<file path="config.mk">
export PLATFORM = ihp-sg13g2
export DESIGN_NAME = led_pwm_dimmer
export DESIGN_NICKNAME = d
export VERILOG_FILES = /design/src/rtl/led_ctrl_pkg.sv /design/src/rtl/key_debounce.sv /design/src/rtl/led_pwm_dimmer.sv
export SDC_FILE = /design/constraint.sdc
export NUM_CORES = 1
export LEC_CHECK = 0
export ABC_AREA = 1
export BUFFER_PORTS_ARGS = -buffer_cell sg13g2_buf_2
export CORE_MARGIN = 35
export CORE_UTILIZATION = 50
export DETAILED_ROUTE_END_ITERATION = 7
export PLACE_DENSITY_LB_ADDON = 0.12
export SLEW_MARGIN = 40
export SYNTH_ARGS = -nofsm -noshare
export SYNTH_HDL_FRONTEND = slang
export SYNTH_SLANG_ARGS = --single-unit
</file>
<file path="constraint.sdc">
create_clock -name sys_clk -period 1.7 [get_ports sys_clk]
set_input_delay 0.085 -clock sys_clk [delete_from_list [all_inputs] [get_ports sys_clk]]
set_output_delay 0.085 -clock sys_clk [all_outputs]
set_load 0.005 [all_outputs]
</file>
<file path="src/rtl/led_ctrl_pkg.sv">
// -----------------------------------------------------------------------------
// led_ctrl_pkg
// Shared constants, FSM state encoding and saturating level helpers for the
// LED brightness stage (led_pwm_dimmer and its key_debounce sub-module).
//
// Contents:
//   LVL_W / LVL_MAX  : brightness level width and ceiling (16 levels)
//   PWM_W            : PWM counter / duty width (256 steps)
//   breath_state_e   : breathing FSM states (MANUAL, BREATH_UP, BREATH_DN)
//   lvl_inc/lvl_dec  : level step with saturation at LVL_MAX / 0
// -----------------------------------------------------------------------------
package led_ctrl_pkg;

  localparam int LVL_W   = 4;
  localparam int LVL_MAX = 15;
  localparam int PWM_W   = 8;

  typedef enum logic [1:0] {
    MANUAL    = 2'd0,
    BREATH_UP = 2'd1,
    BREATH_DN = 2'd2
  } breath_state_e;

  // One level brighter, holding at the top level
  function automatic logic [LVL_W-1:0] lvl_inc(input logic [LVL_W-1:0] lvl);
    return (lvl == LVL_W'(LVL_MAX)) ? lvl : lvl + LVL_W'(1);
  endfunction

  // One level dimmer, holding at zero
  function automatic logic [LVL_W-1:0] lvl_dec(input logic [LVL_W-1:0] lvl);
    return (lvl == '0) ? lvl : lvl - LVL_W'(1);
  endfunction

endpackage

</file>
<file path="src/rtl/key_debounce.sv">
// -----------------------------------------------------------------------------
// key_debounce
// Synchronises one raw active-low push-button and debounces it. The debounced
// state only follows the synchronised input once that input has held its new
// value for DEB_CYC consecutive cycles; any bounce restarts the count.
// A debounced press (released -> pressed) yields a single-cycle pulse;
// releasing the key produces nothing.
//
// Parameters:
//   DEB_CYC   : number of stable cycles required before the state changes
// Ports:
//   sys_clk   : in  system clock, rising edge
//   rst_n     : in  asynchronous active-low reset (state -> released)
//   key_n     : in  raw key, active-low, asynchronous to sys_clk
//   key_press : out one-cycle pulse on a debounced press
// -----------------------------------------------------------------------------
module key_debounce #(
  parameter int DEB_CYC = 1_000_000
) (
  input  logic sys_clk,
  input  logic rst_n,
  input  logic key_n,
  output logic key_press
);

  localparam int CNT_W = (DEB_CYC > 1) ? $clog2(DEB_CYC) : 1;

  logic             r_sync1;
  logic             r_sync2;
  logic             r_stable;
  logic [CNT_W-1:0] r_cnt;
  logic             w_differs;
  logic             w_done;

  assign w_differs = (r_sync2 != r_stable);
  // The new value has been seen for the last required cycle in this cycle
  assign w_done    = w_differs && (r_cnt == CNT_W'(DEB_CYC - 1));

  // Two-flop synchroniser; idles at "released" (high)
  always_ff @(posedge sys_clk or negedge rst_n) begin
    if (!rst_n) begin
      r_sync1 <= 1'b1;
      r_sync2 <= 1'b1;
    end else begin
      r_sync1 <= key_n;
      r_sync2 <= r_sync1;
    end
  end

  // Stability counter: runs while the synchronised input disagrees with the
  // debounced state and is cleared whenever they agree again (bounce)
  always_ff @(posedge sys_clk or negedge rst_n) begin
    if (!rst_n) begin
      r_cnt    <= '0;
      r_stable <= 1'b1;
    end else if (!w_differs) begin
      r_cnt    <= '0;
    end else if (w_done) begin
      r_cnt    <= '0;
      r_stable <= r_sync2;
    end else begin
      r_cnt    <= r_cnt + CNT_W'(1);
    end
  end

  // Pulse coincides with the cycle in which the debounced state falls
  assign key_press = w_done && !r_sync2;

endmodule

</file>
<file path="src/rtl/led_pwm_dimmer.sv">
// -----------------------------------------------------------------------------
// led_pwm_dimmer
// Brightness stage behind the LED blink generator. The 8-bit blink pattern is
// gated by a 256-step PWM whose duty is {level, level}. Two debounced keys
// step the 16-level brightness up/down (saturating).
//
// Optional feature macro: LED_BREATH_EN
//   defined   : adds a breathing FSM (MANUAL / BREATH_UP / BREATH_DN) toggled
//               by key_mode, stepping the level every BREATH_STEP_MS ms
//   undefined : manual control only; key_mode is not used
//
// Parameters:
//   CLK_FREQ, PWM_FREQ : PWM prescaler DIV = CLK_FREQ/(PWM_FREQ*256), >= 1
//   DEB_MS             : key debounce time in ms
//   INIT_LEVEL         : brightness level after reset (0..15)
//   BREATH_STEP_MS     : breathing step interval in ms
// Ports:
//   sys_clk  : in  system clock, rising edge
//   rst_n    : in  asynchronous active-low reset
//   led_in   : in  [7:0] blink pattern, 1 = lit
//   key_up   : in  raw brighter key, active-low
//   key_dn   : in  raw dimmer key, active-low
//   key_mode : in  raw breathing mode key, active-low
//   led_out  : out [7:0] registered gated LED drive, 1 = lit
//   level    : out [3:0] current brightness level
// -----------------------------------------------------------------------------
module led_pwm_dimmer
  import led_ctrl_pkg::*;
#(
  parameter int CLK_FREQ       = 50_000_000,
  parameter int PWM_FREQ       = 1_000,
  parameter int DEB_MS         = 20,
  parameter int INIT_LEVEL     = 8,
  parameter int BREATH_STEP_MS = 62
) (
  input  logic             sys_clk,
  input  logic             rst_n,
  input  logic [7:0]       led_in,
  input  logic             key_up,
  input  logic             key_dn,
  input  logic             key_mode,
  output logic [7:0]       led_out,
  output logic [LVL_W-1:0] level
);

  localparam int DIV     = CLK_FREQ / (PWM_FREQ * 256);
  localparam int DEB_CYC = CLK_FREQ / 1000 * DEB_MS;
  localparam int PRE_W   = (DIV > 1) ? $clog2(DIV) : 1;

  logic             w_upPress;
  logic             w_dnPress;
  logic             w_tick;
  logic             w_pwmOn;
  logic [PRE_W-1:0] r_presc;
  logic [PWM_W-1:0] r_pwmCnt;
  logic [PWM_W-1:0] r_duty;
  logic [7:0]       r_ledOut;
  logic [LVL_W-1:0] r_level;
  logic [LVL_W-1:0] w_levelNext;
  logic [LVL_W-1:0] w_manualLevel;

  key_debounce #(.DEB_CYC(DEB_CYC)) u_keyUp (
    .sys_clk   (sys_clk),
    .rst_n     (rst_n),
    .key_n     (key_up),
    .key_press (w_upPress)
  );

  key_debounce #(.DEB_CYC(DEB_CYC)) u_keyDn (
    .sys_clk   (sys_clk),
    .rst_n     (rst_n),
    .key_n     (key_dn),
    .key_press (w_dnPress)
  );

  // Prescaler: one PWM tick every DIV clocks
  assign w_tick = (r_presc == PRE_W'(DIV - 1));

  always_ff @(posedge sys_clk or negedge rst_n) begin
    if (!rst_n)      r_presc <= '0;
    else if (w_tick) r_presc <= '0;
    else             r_presc <= r_presc + PRE_W'(1);
  end

  // Duty only reloads as the counter wraps so a level change never cuts a
  // PWM period short or stretches it
  always_ff @(posedge sys_clk or negedge rst_n) begin
    if (!rst_n) begin
      r_pwmCnt <= '0;
      r_duty   <= '0;
    end else if (w_tick) begin
      r_pwmCnt <= r_pwmCnt + PWM_W'(1);
      if (r_pwmCnt == '1) r_duty <= {r_level, r_level};
    end
  end

  // Full duty must stay lit for all 256 counts, not just 255
  assign w_pwmOn = (r_pwmCnt < r_duty) || (r_duty == '1);

  always_ff @(posedge sys_clk or negedge rst_n) begin
    if (!rst_n) r_ledOut <= '0;
    else        r_ledOut <= led_in & {8{w_pwmOn}};
  end

  assign led_out = r_ledOut;

  // Manual key stepping; both keys together cancel out
  always_comb begin
    w_manualLevel = r_level;
    if (w_upPress && !w_dnPress)      w_manualLevel = lvl_inc(r_level);
    else if (w_dnPress && !w_upPress) w_manualLevel = lvl_dec(r_level);
  end

`ifdef LED_BREATH_EN
  localparam int STEP_CYC = CLK_FREQ / 1000 * BREATH_STEP_MS;
  localparam int STEP_W   = (STEP_CYC > 1) ? $clog2(STEP_CYC) : 1;

  breath_state_e     r_state;
  breath_state_e     w_stateNext;
  logic              w_modePress;
  logic              w_stepExpire;
  logic [STEP_W-1:0] r_stepCnt;

  key_debounce #(.DEB_CYC(DEB_CYC)) u_keyMode (
    .sys_clk   (sys_clk),
    .rst_n     (rst_n),
    .key_n     (key_mode),
    .key_press (w_modePress)
  );

  assign w_stepExpire = (r_stepCnt == STEP_W'(STEP_CYC - 1));

  // Step timer is held clear in MANUAL so breathing always starts with a
  // full interval
  always_ff @(posedge sys_clk or negedge rst_n) begin
    if (!rst_n)                                r_stepCnt <= '0;
    else if (r_state == MANUAL || w_stepExpire) r_stepCnt <= '0;
    else                                       r_stepCnt <= r_stepCnt + STEP_W'(1);
  end

  always_ff @(posedge sys_clk or negedge rst_n) begin
    if (!rst_n) r_state <= MANUAL;
    else        r_state <= w_stateNext;
  end

  // A mode press always takes precedence over a coincident step expiry
  always_comb begin
    w_stateNext = r_state;
    w_levelNext = r_level;
    case (r_state)
      MANUAL: begin
        if (w_modePress) w_stateNext = BREATH_UP;
        else             w_levelNext = w_manualLevel;
      end
      BREATH_UP: begin
        if (w_modePress) begin
          w_stateNext = MANUAL;
        end else if (w_stepExpire) begin
          w_levelNext = lvl_inc(r_level);
          if (w_levelNext == LVL_W'(LVL_MAX)) w_stateNext = BREATH_DN;
        end
      end
      BREATH_DN: begin
        if (w_modePress) begin
          w_stateNext = MANUAL;
        end else if (w_stepExpire) begin
          w_levelNext = lvl_dec(r_level);
          if (w_levelNext == '0) w_stateNext = BREATH_UP;
        end
      end
      default: w_stateNext = MANUAL;
    endcase
  end
`else
  logic        w_unusedMode;
  logic [31:0] w_unusedStep;

  assign w_unusedMode = key_mode;
  assign w_unusedStep = 32'(BREATH_STEP_MS);
  assign w_levelNext  = w_manualLevel;
`endif

  always_ff @(posedge sys_clk or negedge rst_n) begin
    if (!rst_n) r_level <= LVL_W'(INIT_LEVEL);
    else        r_level <= w_levelNext;
  end

  assign level = r_level;

endmodule

</file>
==> metrics.cfg, run 1 <==
[timing]
tightest_slew_ns=0.354
finalHoldViolCount=0
max-slew-margin-rel=0.859
final.period_utilization=0.957
min_period_ns=1.63
maxClockFrequency_ghz=0.614
timing.final.ws_setup_ns=0.0723
drv_slew=0
fin_skew_ns=0.00589
drv_fanout=1
fin_tns_setup_ns=0
setup_viol=0
rsz0062_at_grt=true
hold_ws_ns=0.194

[global_route]
antenna_found_initial=0
grt_max_degree=17
grt_pass1_wl_um=15500
track_usage=0.0393
grt_pass1_vias=2667
grt_overflow=0

[setup_path]
r2r_slack_ns=0.07
crit_chain=nand3_1 > nor3_2 > nand4_1 > nor3_2 > nand4_1 > nor3_2 > buf_2 > nand2_2 > nor2b_2 > nor2_2 > nor2_2
cp-start-kind=register
crit_fanout=4
reg2reg_depth=11
slowest_delay_ns=0.20
crit_slowest_cell=nand4_1
path_buf_inv=1
cp.required_ns=1.91
crit_type=register to register
crit_path_end_kind=register
crit_arrival_ns=1.84
rr_endpoint=u_keyUp.r_cnt[17]
r2r-start=u_keyUp.r_cnt[0]
crit_top_cell=nor3_2
path_delay_family=simple AND/OR/NAND/NOR gates

[routing]
drt.antenna.violating_nets=0
drt-initial-drc-count=85
via_per_inst=5.56
finalWirelength_um=9600
drc=0
vias=2641
wl_per_cell_um=20.2
dr.pass1.iters=4

[cts]
cts_tree=done
cts_buffers=17
cts_max_level=4
clkTransAtPathRegs_ns=0.03
clock_path_buffers=2
cts_root_buf=buf_4
insertion_delay_ns=0.33
clock-sinks=78

[final_layout]
postLayoutCoreUtil=0.606
final_cells=475
area_growth_pct=16.9
antenna_cells=0
finalNetCount=488
drive_gt1_frac=0.133

[logic_synthesis]
synth_compound_area_frac=0.0370
muxShareOfSynthArea=0.00283
avgSynthCellArea_um2=16.5
synth.distinct_cells=24
syn_inst=388
synth_comb_area_leader=simple AND/OR/NAND/NOR gates
synth_xor_area_frac=0.0407
synth_simple_gate_area_frac=0.269
ys_ff_latch=78
synth_area_um2=6420
synth_seq_area_share=0.595
ys_warn_count=1
synth.net_count=401

[min_path]
hp-class=register to register
holdPathEnd=u_keyDn.r_sync2
hp-start=u_keyDn.r_sync1
whs_path_depth=0

[pwr]
ir_drop_uv=12300
p_per_area_nw_per_um2=498
leakage_nw=342

[placement]
dp.final_hpwl_um=7080
port_buffers=23
numPlacedInstances=433
place_ws_ns=0.0988
routabilityCongestion=0.498

[run_status]
violations=max-fanout violations
outcome=complete, but fails checks

[floorplanning]
die_h_um=183
start_util=0.519
die_area_um2=33600
core_um2=12400
tap_cells=0
num_rows=29
die_x_um=183
ios=25

[job]
cap_violations=0

[cell usage in the layout, fill, tap and decap left out]
| cell | synthesis | final |
|---|---|---|
| a21o_1 | 1 | 1 |
| nand3_1 | 13 | 13 |
| buf_2 | 0 | 26 |
| nand2_2 | 1 | 3 |
| inv_1 | 60 | 61 |
| nor2b_2 | 0 | 2 |
| xor2_1 | 3 | 3 |
| nor3_1 | 39 | 38 |
| nor2b_1 | 14 | 12 |
| inv_2 | 0 | 1 |
| buf_4 | 0 | 1 |
| and2_1 | 2 | 2 |
| mux2_1 | 1 | 1 |
| nor2_2 | 2 | 5 |
| buf_8 | 0 | 16 |
| dfrbpq_2 | 0 | 2 |
| nor3_2 | 6 | 7 |
| nand2_1 | 38 | 36 |
| nand3b_1 | 1 | 1 |
| buf_1 | 4 | 35 |
| a22oi_1 | 4 | 4 |
| o21ai_1 | 14 | 14 |
| or2_1 | 1 | 1 |
| nor4_1 | 4 | 4 |
| dlygate4sd3_1 | 0 | 11 |
| nand2b_1 | 4 | 4 |
| dfrbpq_1 | 78 | 76 |
| a21oi_1 | 6 | 6 |
| nor2_1 | 66 | 63 |
| nand4_1 | 11 | 11 |
| xnor2_1 | 15 | 15 |
[worst max-delay path by stage]
stage	from	to	slack (ns)	depth (start not counted)
final	u_keyUp.r_cnt[0]	u_keyUp.r_cnt[17]	0.07	11
after global routing	u_keyUp.r_cnt[0]	u_keyUp.r_cnt[17]	-0.09	10
after CTS	u_keyUp.r_cnt[0]	u_keyUp.r_cnt[19]	0.09	10
after detailed placement	u_keyUp.r_cnt[0]	u_keyUp.r_cnt[19]	0.1	10
after global placement	u_keyUp.r_cnt[0]	u_keyUp.r_cnt[19]	0.12	10
after floorplan	u_keyUp.r_cnt[0]	u_keyUp.r_cnt[19]	0.20	10
[metal layers]
layer | GRT usage | share of wire | wire length, um | vias up
Metal3 | 0.0646 | 0.42 | 4040 | 16
Metal1 | - | - | - | 1484
Metal5 | 0 | 0 | 0 | -
Metal4 | 0 | 0.0044 | 42 | 0
Metal2 | 0.0957 | 0.57 | 5510 | 1141
[cells in the mapped netlist, drive strengths merged]
| cell | number | area, um2 |
|---|---|---|
| nand3b | 1 | 12.7 |
| a22oi | 4 | 43.4 |
| nand2b | 4 | 36.3 |
| nor3 | 45 | 452 |
| dfrbpq | 78 | 3820 |
| xor2 | 3 | 43.5 |
| a21oi | 6 | 54.4 |
| mux2 | 1 | 18.1 |
| buf | 4 | 29.0 |
| nand4 | 11 | 120 |
| a21o | 1 | 12.7 |
| nor2b | 14 | 127 |
| xnor2 | 15 | 218 |
| or2 | 1 | 9.07 |
| and2 | 2 | 18.1 |
| nor2 | 68 | 501 |
| nand3 | 13 | 118 |
| nor4 | 4 | 43.5 |
| nand2 | 39 | 287 |
| o21ai | 14 | 127 |
| inv | 60 | 327 |
[power by group]
part	total, mW	internal (mW)	switching [mW]
clock	1.16	0.712	0.450
combinational	0.0841	0.0376	0.0464
sequential	2.49	2.48	0.00478
[repair_timing]
action / 4_1_cts / 5_1_grt
setup buffers: 0 / 12
hold buffers: 11 / 0
resized for setup: 0 / 11
endpoints found under the setup margin: 0 / 12
hold endpoints to repair: 14 / 0
[per-stage QoR]
step / instance area (um2) / total power [mW]
2_1_floorplan: 6420 / 2.53
3_3_place_gp: 6790 / 2.58
3_5_place_dp: 6790 / 2.58
5_1_grt: 7500 / 3.85
4_1_cts: 7370 / 3.77
6_report: 7500 / 3.74
[flip-flops by register name (all words and copies together), names as in the netlist]
register          count
r_duty                4
u_keyUp.r_sync1       1
u_keyUp.r_cnt        20
r_pwmCnt              8
r_presc               8
led_out               8
u_keyDn.r_sync2       1
level                 4
u_keyDn.r_stable      1
u_keyDn.r_cnt        20
u_keyUp.r_sync2       1
u_keyUp.r_stable      1
u_keyDn.r_sync1       1
[worst reg2reg max path: cells and delay by family (launching register included)]
family	cells	stage delay (ns)
buffers and inverters	1	0.12
DFF	1	0.19
and+or+nand+nor	10	1.20
[kinds of logic after synthesis]
family / after synthesis
muxes: 1
AOI/OAI and AO/OA: 25
buffers and inverters: 64
DFF: 78
and+or+nand+nor: 202
xor gates and xnor gates: 18
[final cells by class]
cell class                      instances  area (um2)
Clock inverter                          2        10.9
Clock buffer                           17         392
Multi-Input combinational cell        246        2270
Sequential cell                        78        3820
Inverter                               60         328
Timing Repair Buffer                   72         670
Fill cell                             645        4870
No activity file was read; power rests on OpenSTA's default activity.
==> run 2: changes to the inputs <==
--- a/config.mk
+++ b/config.mk
@@ -5,8 +5,8 @@
 export SDC_FILE = /design/constraint.sdc
 export NUM_CORES = 1
 export LEC_CHECK = 0
-export ABC_AREA = 1
 export BUFFER_PORTS_ARGS = -buffer_cell sg13g2_buf_2
+export CAP_MARGIN = 25
 export CORE_MARGIN = 35
 export CORE_UTILIZATION = 50
 export DETAILED_ROUTE_END_ITERATION = 7
==> metrics.cfg, run 2 <==
[global_route]
antenna_found_initial=0  ; unchanged
grt_pass1_vias=2822  ; +5.8%
track_usage=0.0403  ; +0.000961
grt_overflow=0  ; unchanged
grt_max_degree=17  ; unchanged
grt_pass1_wl_um=16200  ; +4.6%

[setup_path]
crit_slowest_cell=or4_1
crit_type=register to register
crit_fanout=6  ; +2
r2r_slack_ns=0.18  ; +0.10 ns
cp.required_ns=1.90  ; about the same
crit_path_end_kind=register
cp_num_cells=7  ; -4
reg2reg_depth=7  ; -4
slowest_delay_ns=0.29  ; +0.09 ns
path_buf_inv=1  ; unchanged
crit_arrival_ns=1.72  ; -0.12 ns
crit_chain=nand4_1 > or2_1 > or4_1 > buf_1 > nor4_1 > nor3_1 > a221oi_1
cp-start-kind=register
path_delay_family=simple AND/OR/NAND/NOR gates

[timing]
maxClockFrequency_ghz=0.656  ; +6.8%
min_period_ns=1.52  ; -0.103 ns
rsz0062_at_grt=false
timing.final.ws_setup_ns=0.175  ; +0.103 ns
max-slew-margin-rel=0.848  ; -0.0110
drv_fanout=1  ; unchanged
setup_viol=0  ; unchanged
fin_skew_ns=0.00504  ; -0.000843 ns
drv_slew=0  ; unchanged
tightest_slew_ns=0.381  ; +0.0275 ns
final.period_utilization=0.897  ; -0.0606
fin_tns_setup_ns=0  ; unchanged
finalHoldViolCount=0  ; unchanged

[placement]
port_buffers=23  ; unchanged
dp.final_hpwl_um=7030  ; -0.65%
place_ws_ns=0.177  ; +0.0786 ns
routabilityCongestion=0.477  ; -4.3%
numPlacedInstances=417  ; -3.7%

[pwr]
power.internal_mw=3.23  ; about the same
p_per_area_nw_per_um2=489  ; -1.8%
ir_drop_uv=7940  ; -36%
leakage_nw=385  ; +13%
seqPwrFrac=0.667  ; about the same
p_comb_frac=0.021  ; -0.002
power.switching_mw=0.511  ; +1.9%
pwr-share-clk=0.313  ; +0.002
switching_share=0.136  ; +0.00225

[cts]
clock-sinks=78  ; unchanged
clkTransAtPathRegs_ns=0.03  ; about the same
cts_max_level=4  ; unchanged
cts_resized=0  ; unchanged
cts_root_buf=buf_4
cts_setup_buffers=0  ; unchanged
cts-hold-fix-buffers=11  ; unchanged
cts_buffers=17  ; unchanged
insertion_delay_ns=0.33  ; about the same
clock_path_buffers=2  ; unchanged
cts_tree=done

[final_layout]
antenna_cells=0  ; unchanged
finalNetCount=460  ; -5.7%
layout_commonest_cell=dfrbpq_1
postLayoutCoreUtil=0.581  ; -0.0253
n_fill_cell=690  ; +7.0%
final_cells=447  ; -5.9%
reg.largest.list=u_keyDn.r_cnt x20, u_keyUp.r_cnt x20
final_cell_mix=78 x dfrbpq_1, 59 x nor2_1, 32 x nand2_1
area_growth_pct=13.0
drive_gt1_frac=0.0940  ; -0.0387

[floorplanning]
core_um2=13200  ; +6.5%
die_area_um2=34700  ; +3.4%
ios=25  ; unchanged
die_x_um=186  ; +1.7%
num_rows=30  ; +3.4%
start_util=0.514  ; -0.00495
die_h_um=186  ; +1.7%
tap_cells=0  ; unchanged

[logic_synthesis]
syn_inst=379  ; -2.3%
synth_common_cells=78 x dfrbpq_1, 59 x nor2_1, 32 x nand2_1
synth_seq_area_share=0.564  ; -0.0311
synth_top_area_share=0.564  ; -0.0311
synth_area_um2=6770  ; +5.5%
ys.flop_type=dfrbpq_1
synth.largest_area_cell=dfrbpq_1
ys_ff_latch=78  ; unchanged
yosysMostFrequentCell=dfrbpq_1
avgSynthCellArea_um2=17.9  ; +8.0%
ys_warn_count=1  ; unchanged
synth.net_count=392  ; -2.2%
synth.area.top_cells=dfrbpq_1 56%, xnor2_1 6.4%, nor2_1 6.3%
synth.distinct_cells=28  ; +17%

[routing]
drc=0  ; unchanged
via_per_inst=5.98  ; +7.6%
vias=2675  ; +1.3%
dr.pass1.iters=4  ; unchanged
wl_per_cell_um=21.5  ; +6.4%
finalWirelength_um=9610  ; +0.16%
drt-initial-drc-count=68  ; -20%
drt.antenna.violating_nets=0  ; unchanged

[min_path]
whs_path_depth=0  ; unchanged
hp-class=register to register

[job]
cap_violations=0  ; unchanged

[run_status]
outcome=complete, but fails checks
violations=max-fanout violations

run 2: cell count changes in the layout (fill, tap and decap cells not counted), moves of 5 or more:
cell | previous run | this run
inv_1 | 61 | 27
xnor2_1 | 15 | 30
and4_1 | 0 | 7
and2_1 | 2 | 10
nor3_1 | 38 | 5
and3_1 | 0 | 5
nor2_2 | 5 | 0
nor3_2 | 7 | 0
xor2_1 | 3 | 25
nand4_1 | 11 | 18
buf_1 | 35 | 25
run 2: through the flow:
stage	power [mW]	hold slack, ns	area [um2]
after CTS	3.78	0.194	7650
final	3.74	0.194	7650
after detailed placement	2.58	0.185	7070
after floorplan	2.54	0.136	6770
after global placement	2.58	0.186	7070
after global routing	3.85	0.187	7650
run 2: cell families after synthesis:
group / after synthesis / synth area share
DFF: 78 / 0.564
and+or+nand+nor: 172 / 0.224
xor gates and xnor gates: 55 / 0.118
muxes: 2 / 0.00536
buffers and inverters: 35 / 0.0332
AOI/OAI and AO/OA: 37 / 0.0549
run 2: cell type report:
cell class	instances	area, um2	area share
flip-flops and latches	78	3820	0.499
multi-input cells	266	2730	0.356
repair buffers	59	570	0.0744
clock buffers	17	392	0.0512
inverters	25	136	0.0178
clock inverters	2	10.9	0.00142
run 2: worst paths after layout:
path,from,endpoint
max,u_keyDn.r_cnt[0],level[2]
min,u_keyDn.r_sync1,u_keyDn.r_sync2
max reg2reg,u_keyDn.r_cnt[0],level[2]
min reg2reg,u_keyDn.r_sync1,u_keyDn.r_sync2
max in group asynchronous,rst_n,u_keyDn.r_cnt[14]
min in group asynchronous,rst_n,level[3]
run 2: power groups by stage:
stage	registers (mW)	clock network (mW)	logic, mW
after floorplan	2.52	0	0.0195
after global routing	2.49	1.27	0.0864
after detailed placement	2.52	0	0.0632
after CTS	2.49	1.20	0.0789
after global placement	2.52	0	0.0626
final	2.50	1.17	0.0774
run 2: routing by layer:
metal   vias to the layer above  wire [um]  GRT usage
Metal5                        -          0          0
Metal4                        0        142          0
Metal3                       29       4220     0.0654
Metal2                     1179       5250     0.0991
Metal1                     1467          -          -
==> run 3: changes to the inputs <==
--- a/config.mk
+++ b/config.mk
@@ -8,7 +8,7 @@
 export BUFFER_PORTS_ARGS = -buffer_cell sg13g2_buf_2
 export CAP_MARGIN = 25
 export CORE_MARGIN = 35
-export CORE_UTILIZATION = 50
+export CORE_UTILIZATION = 55
 export DETAILED_ROUTE_END_ITERATION = 7
 export PLACE_DENSITY_LB_ADDON = 0.12
 export SLEW_MARGIN = 40
==> metrics.cfg, run 3 (synthesized netlist as in run 2, its figures left out) <==
[run_status]
outcome=complete, but fails checks
violations=max-fanout violations

[timing]
max-slew-margin-rel=0.799  ; -0.0493
maxClockFrequency_ghz=0.657  ; +0.25%
rsz0062_at_grt=false
final.period_utilization=0.895  ; -0.00220
min_period_ns=1.52  ; -0.00375 ns
timing.final.ws_setup_ns=0.179  ; +0.00375 ns
fin_skew_ns=0.00354  ; -0.00151 ns
fin_tns_setup_ns=0  ; unchanged
drv_slew=0  ; unchanged
tightest_slew_ns=0.505  ; +0.124 ns
drv_fanout=1  ; unchanged
finalHoldViolCount=0  ; unchanged
setup_viol=0  ; unchanged

[routing]
via_per_inst=6.02  ; +0.64%
wl_per_cell_um=22.3  ; +3.6%
drc=0  ; unchanged
vias=2692  ; +0.64%
dr.pass1.iters=4  ; unchanged
drt-initial-drc-count=84  ; +24%
finalWirelength_um=9960  ; +3.6%
drt.antenna.violating_nets=0  ; unchanged

[setup_path]
crit_chain=and4_1 > nand3_1 > nor4_2 > buf_1 > and3_1 > a21o_1 > a221oi_1
crit_fanout=6  ; unchanged
crit_type=register to register
rr_endpoint=level[1]
cp.required_ns=1.90  ; about the same
crit_path_end_kind=register
cp-start-kind=register
crit_slowest_cell=nor4_2
r2r_slack_ns=0.18  ; about the same
crit_arrival_ns=1.73  ; about the same
cp_num_cells=7  ; unchanged
path_buf_inv=1  ; unchanged
startpoint=u_keyUp.r_cnt[0]
path_delay_family=simple AND/OR/NAND/NOR gates
endpoint=level[1]
reg2reg_depth=7  ; unchanged
r2r-start=u_keyUp.r_cnt[0]
slowest_delay_ns=0.26  ; -0.03 ns

[final_layout]
finalNetCount=460  ; unchanged
antenna_cells=0  ; unchanged
final_cell_mix=78 x dfrbpq_1, 59 x nor2_1, 32 x nand2_1
postLayoutCoreUtil=0.652  ; +0.0712
reg.largest.list=u_keyDn.r_cnt x20, u_keyUp.r_cnt x20
area_growth_pct=13.0  ; unchanged
layout_commonest_cell=dfrbpq_1
drive_gt1_frac=0.0940  ; unchanged

[floorplanning]
die_x_um=181  ; -2.9%
core_um2=11700  ; -11%
num_rows=28  ; -6.7%
start_util=0.577  ; +0.0629
tap_cells=0  ; unchanged
die_h_um=181  ; -2.9%
die_area_um2=32700  ; -5.7%
ios=25  ; unchanged

[pwr]
p_comb_frac=0.021  ; about the same
seqPwrFrac=0.666  ; about the same
switching_share=0.137  ; +0.000638
leakage_nw=296  ; -23%
power.switching_mw=0.514  ; +0.56%
ir_drop_uv=3680  ; -54%
power.internal_mw=3.23  ; about the same
pwr-share-clk=0.313  ; about the same
p_per_area_nw_per_um2=490  ; about the same

[cts]
insertion_delay_ns=0.33  ; about the same
cts_buffers=17  ; unchanged
cts_setup_buffers=0  ; unchanged
cts_tree=done
clkTransAtPathRegs_ns=0.03  ; about the same
clock_path_buffers=2  ; unchanged
clock-sinks=78  ; unchanged
cts_resized=0  ; unchanged
cts-hold-fix-buffers=11  ; unchanged
cts_root_buf=buf_4
cts_max_level=4  ; unchanged

[placement]
port_buffers=23  ; unchanged
place_ws_ns=0.209  ; +0.0312 ns
routabilityCongestion=0.485  ; +1.7%
dp.final_hpwl_um=7260  ; +3.2%

[min_path]
hp-class=register to register
hp-start=u_keyUp.r_sync1

[global_route]
grt_pass1_vias=2775  ; -1.7%
track_usage=0.0430  ; +0.00276
grt_max_degree=17  ; unchanged
grt_pass1_wl_um=16700  ; +2.7%
grt_overflow=0  ; unchanged
antenna_found_initial=0  ; unchanged

[job]
cap_violations=0  ; unchanged

run 3: stage by stage:
stage                     hold WS [ns]  cell area (um2)  power [mW]  instances
after detailed placement         0.188             7070        2.58        417
after global routing             0.190             7650        3.85        447
after CTS                        0.196             7650        3.78        447
final                            0.197             7650        3.75        447
after floorplan                  0.136             6770        2.54        379
after global placement           0.186             7070        2.58        417
run 3: worst min path at each step:
stage	endpoint	slack, ns	cells after the start
finish	u_keyUp.r_sync2	0.20	0
global route	u_keyUp.r_sync1	0.19	3
CTS	u_keyUp.r_sync2	0.20	0
detailed placement	u_keyUp.r_sync2	0.19	0
global placement	u_keyUp.r_sync2	0.19	0
floorplan	u_keyDn.r_sync1	0.14	1
run 3: routing by layer:
metal / wire length [um] / up-vias / global-route usage
Metal3: 4310 / 25 / 0.0665
Metal4: 137 / 0 / 0
Metal1: - / 1469 / -
Metal5: 0 / - / 0
Metal2: 5510 / 1198 / 0.110
run 3: power by group through the flow:
stage                     registers, mW  logic [mW]  clock network (mW)
after detailed placement           2.52      0.0639                   0
after CTS                          2.49      0.0799                1.20
final                              2.50      0.0788                1.17
after global routing               2.49      0.0879                1.27
after global placement             2.52      0.0625                   0
after floorplan                    2.52      0.0195                   0
run 3: worst register-to-register path, stage delays in order, from the launching register on:
cell and delay, ns:
dfrbpq_1 0.22, and4_1 0.25, nand3_1 0.15, nor4_2 0.26
buf_1 0.18, and3_1 0.16, a21o_1 0.11, a221oi_1 0.07
run 3: area by class of cell:
class,instances,area [um2]
clock buffers,17,392
clock inverters,2,10.9
fillers,576,4080
inverters,25,136
multi-input cells,266,2730
flip-flops and latches,78,3820
repair buffers,59,570
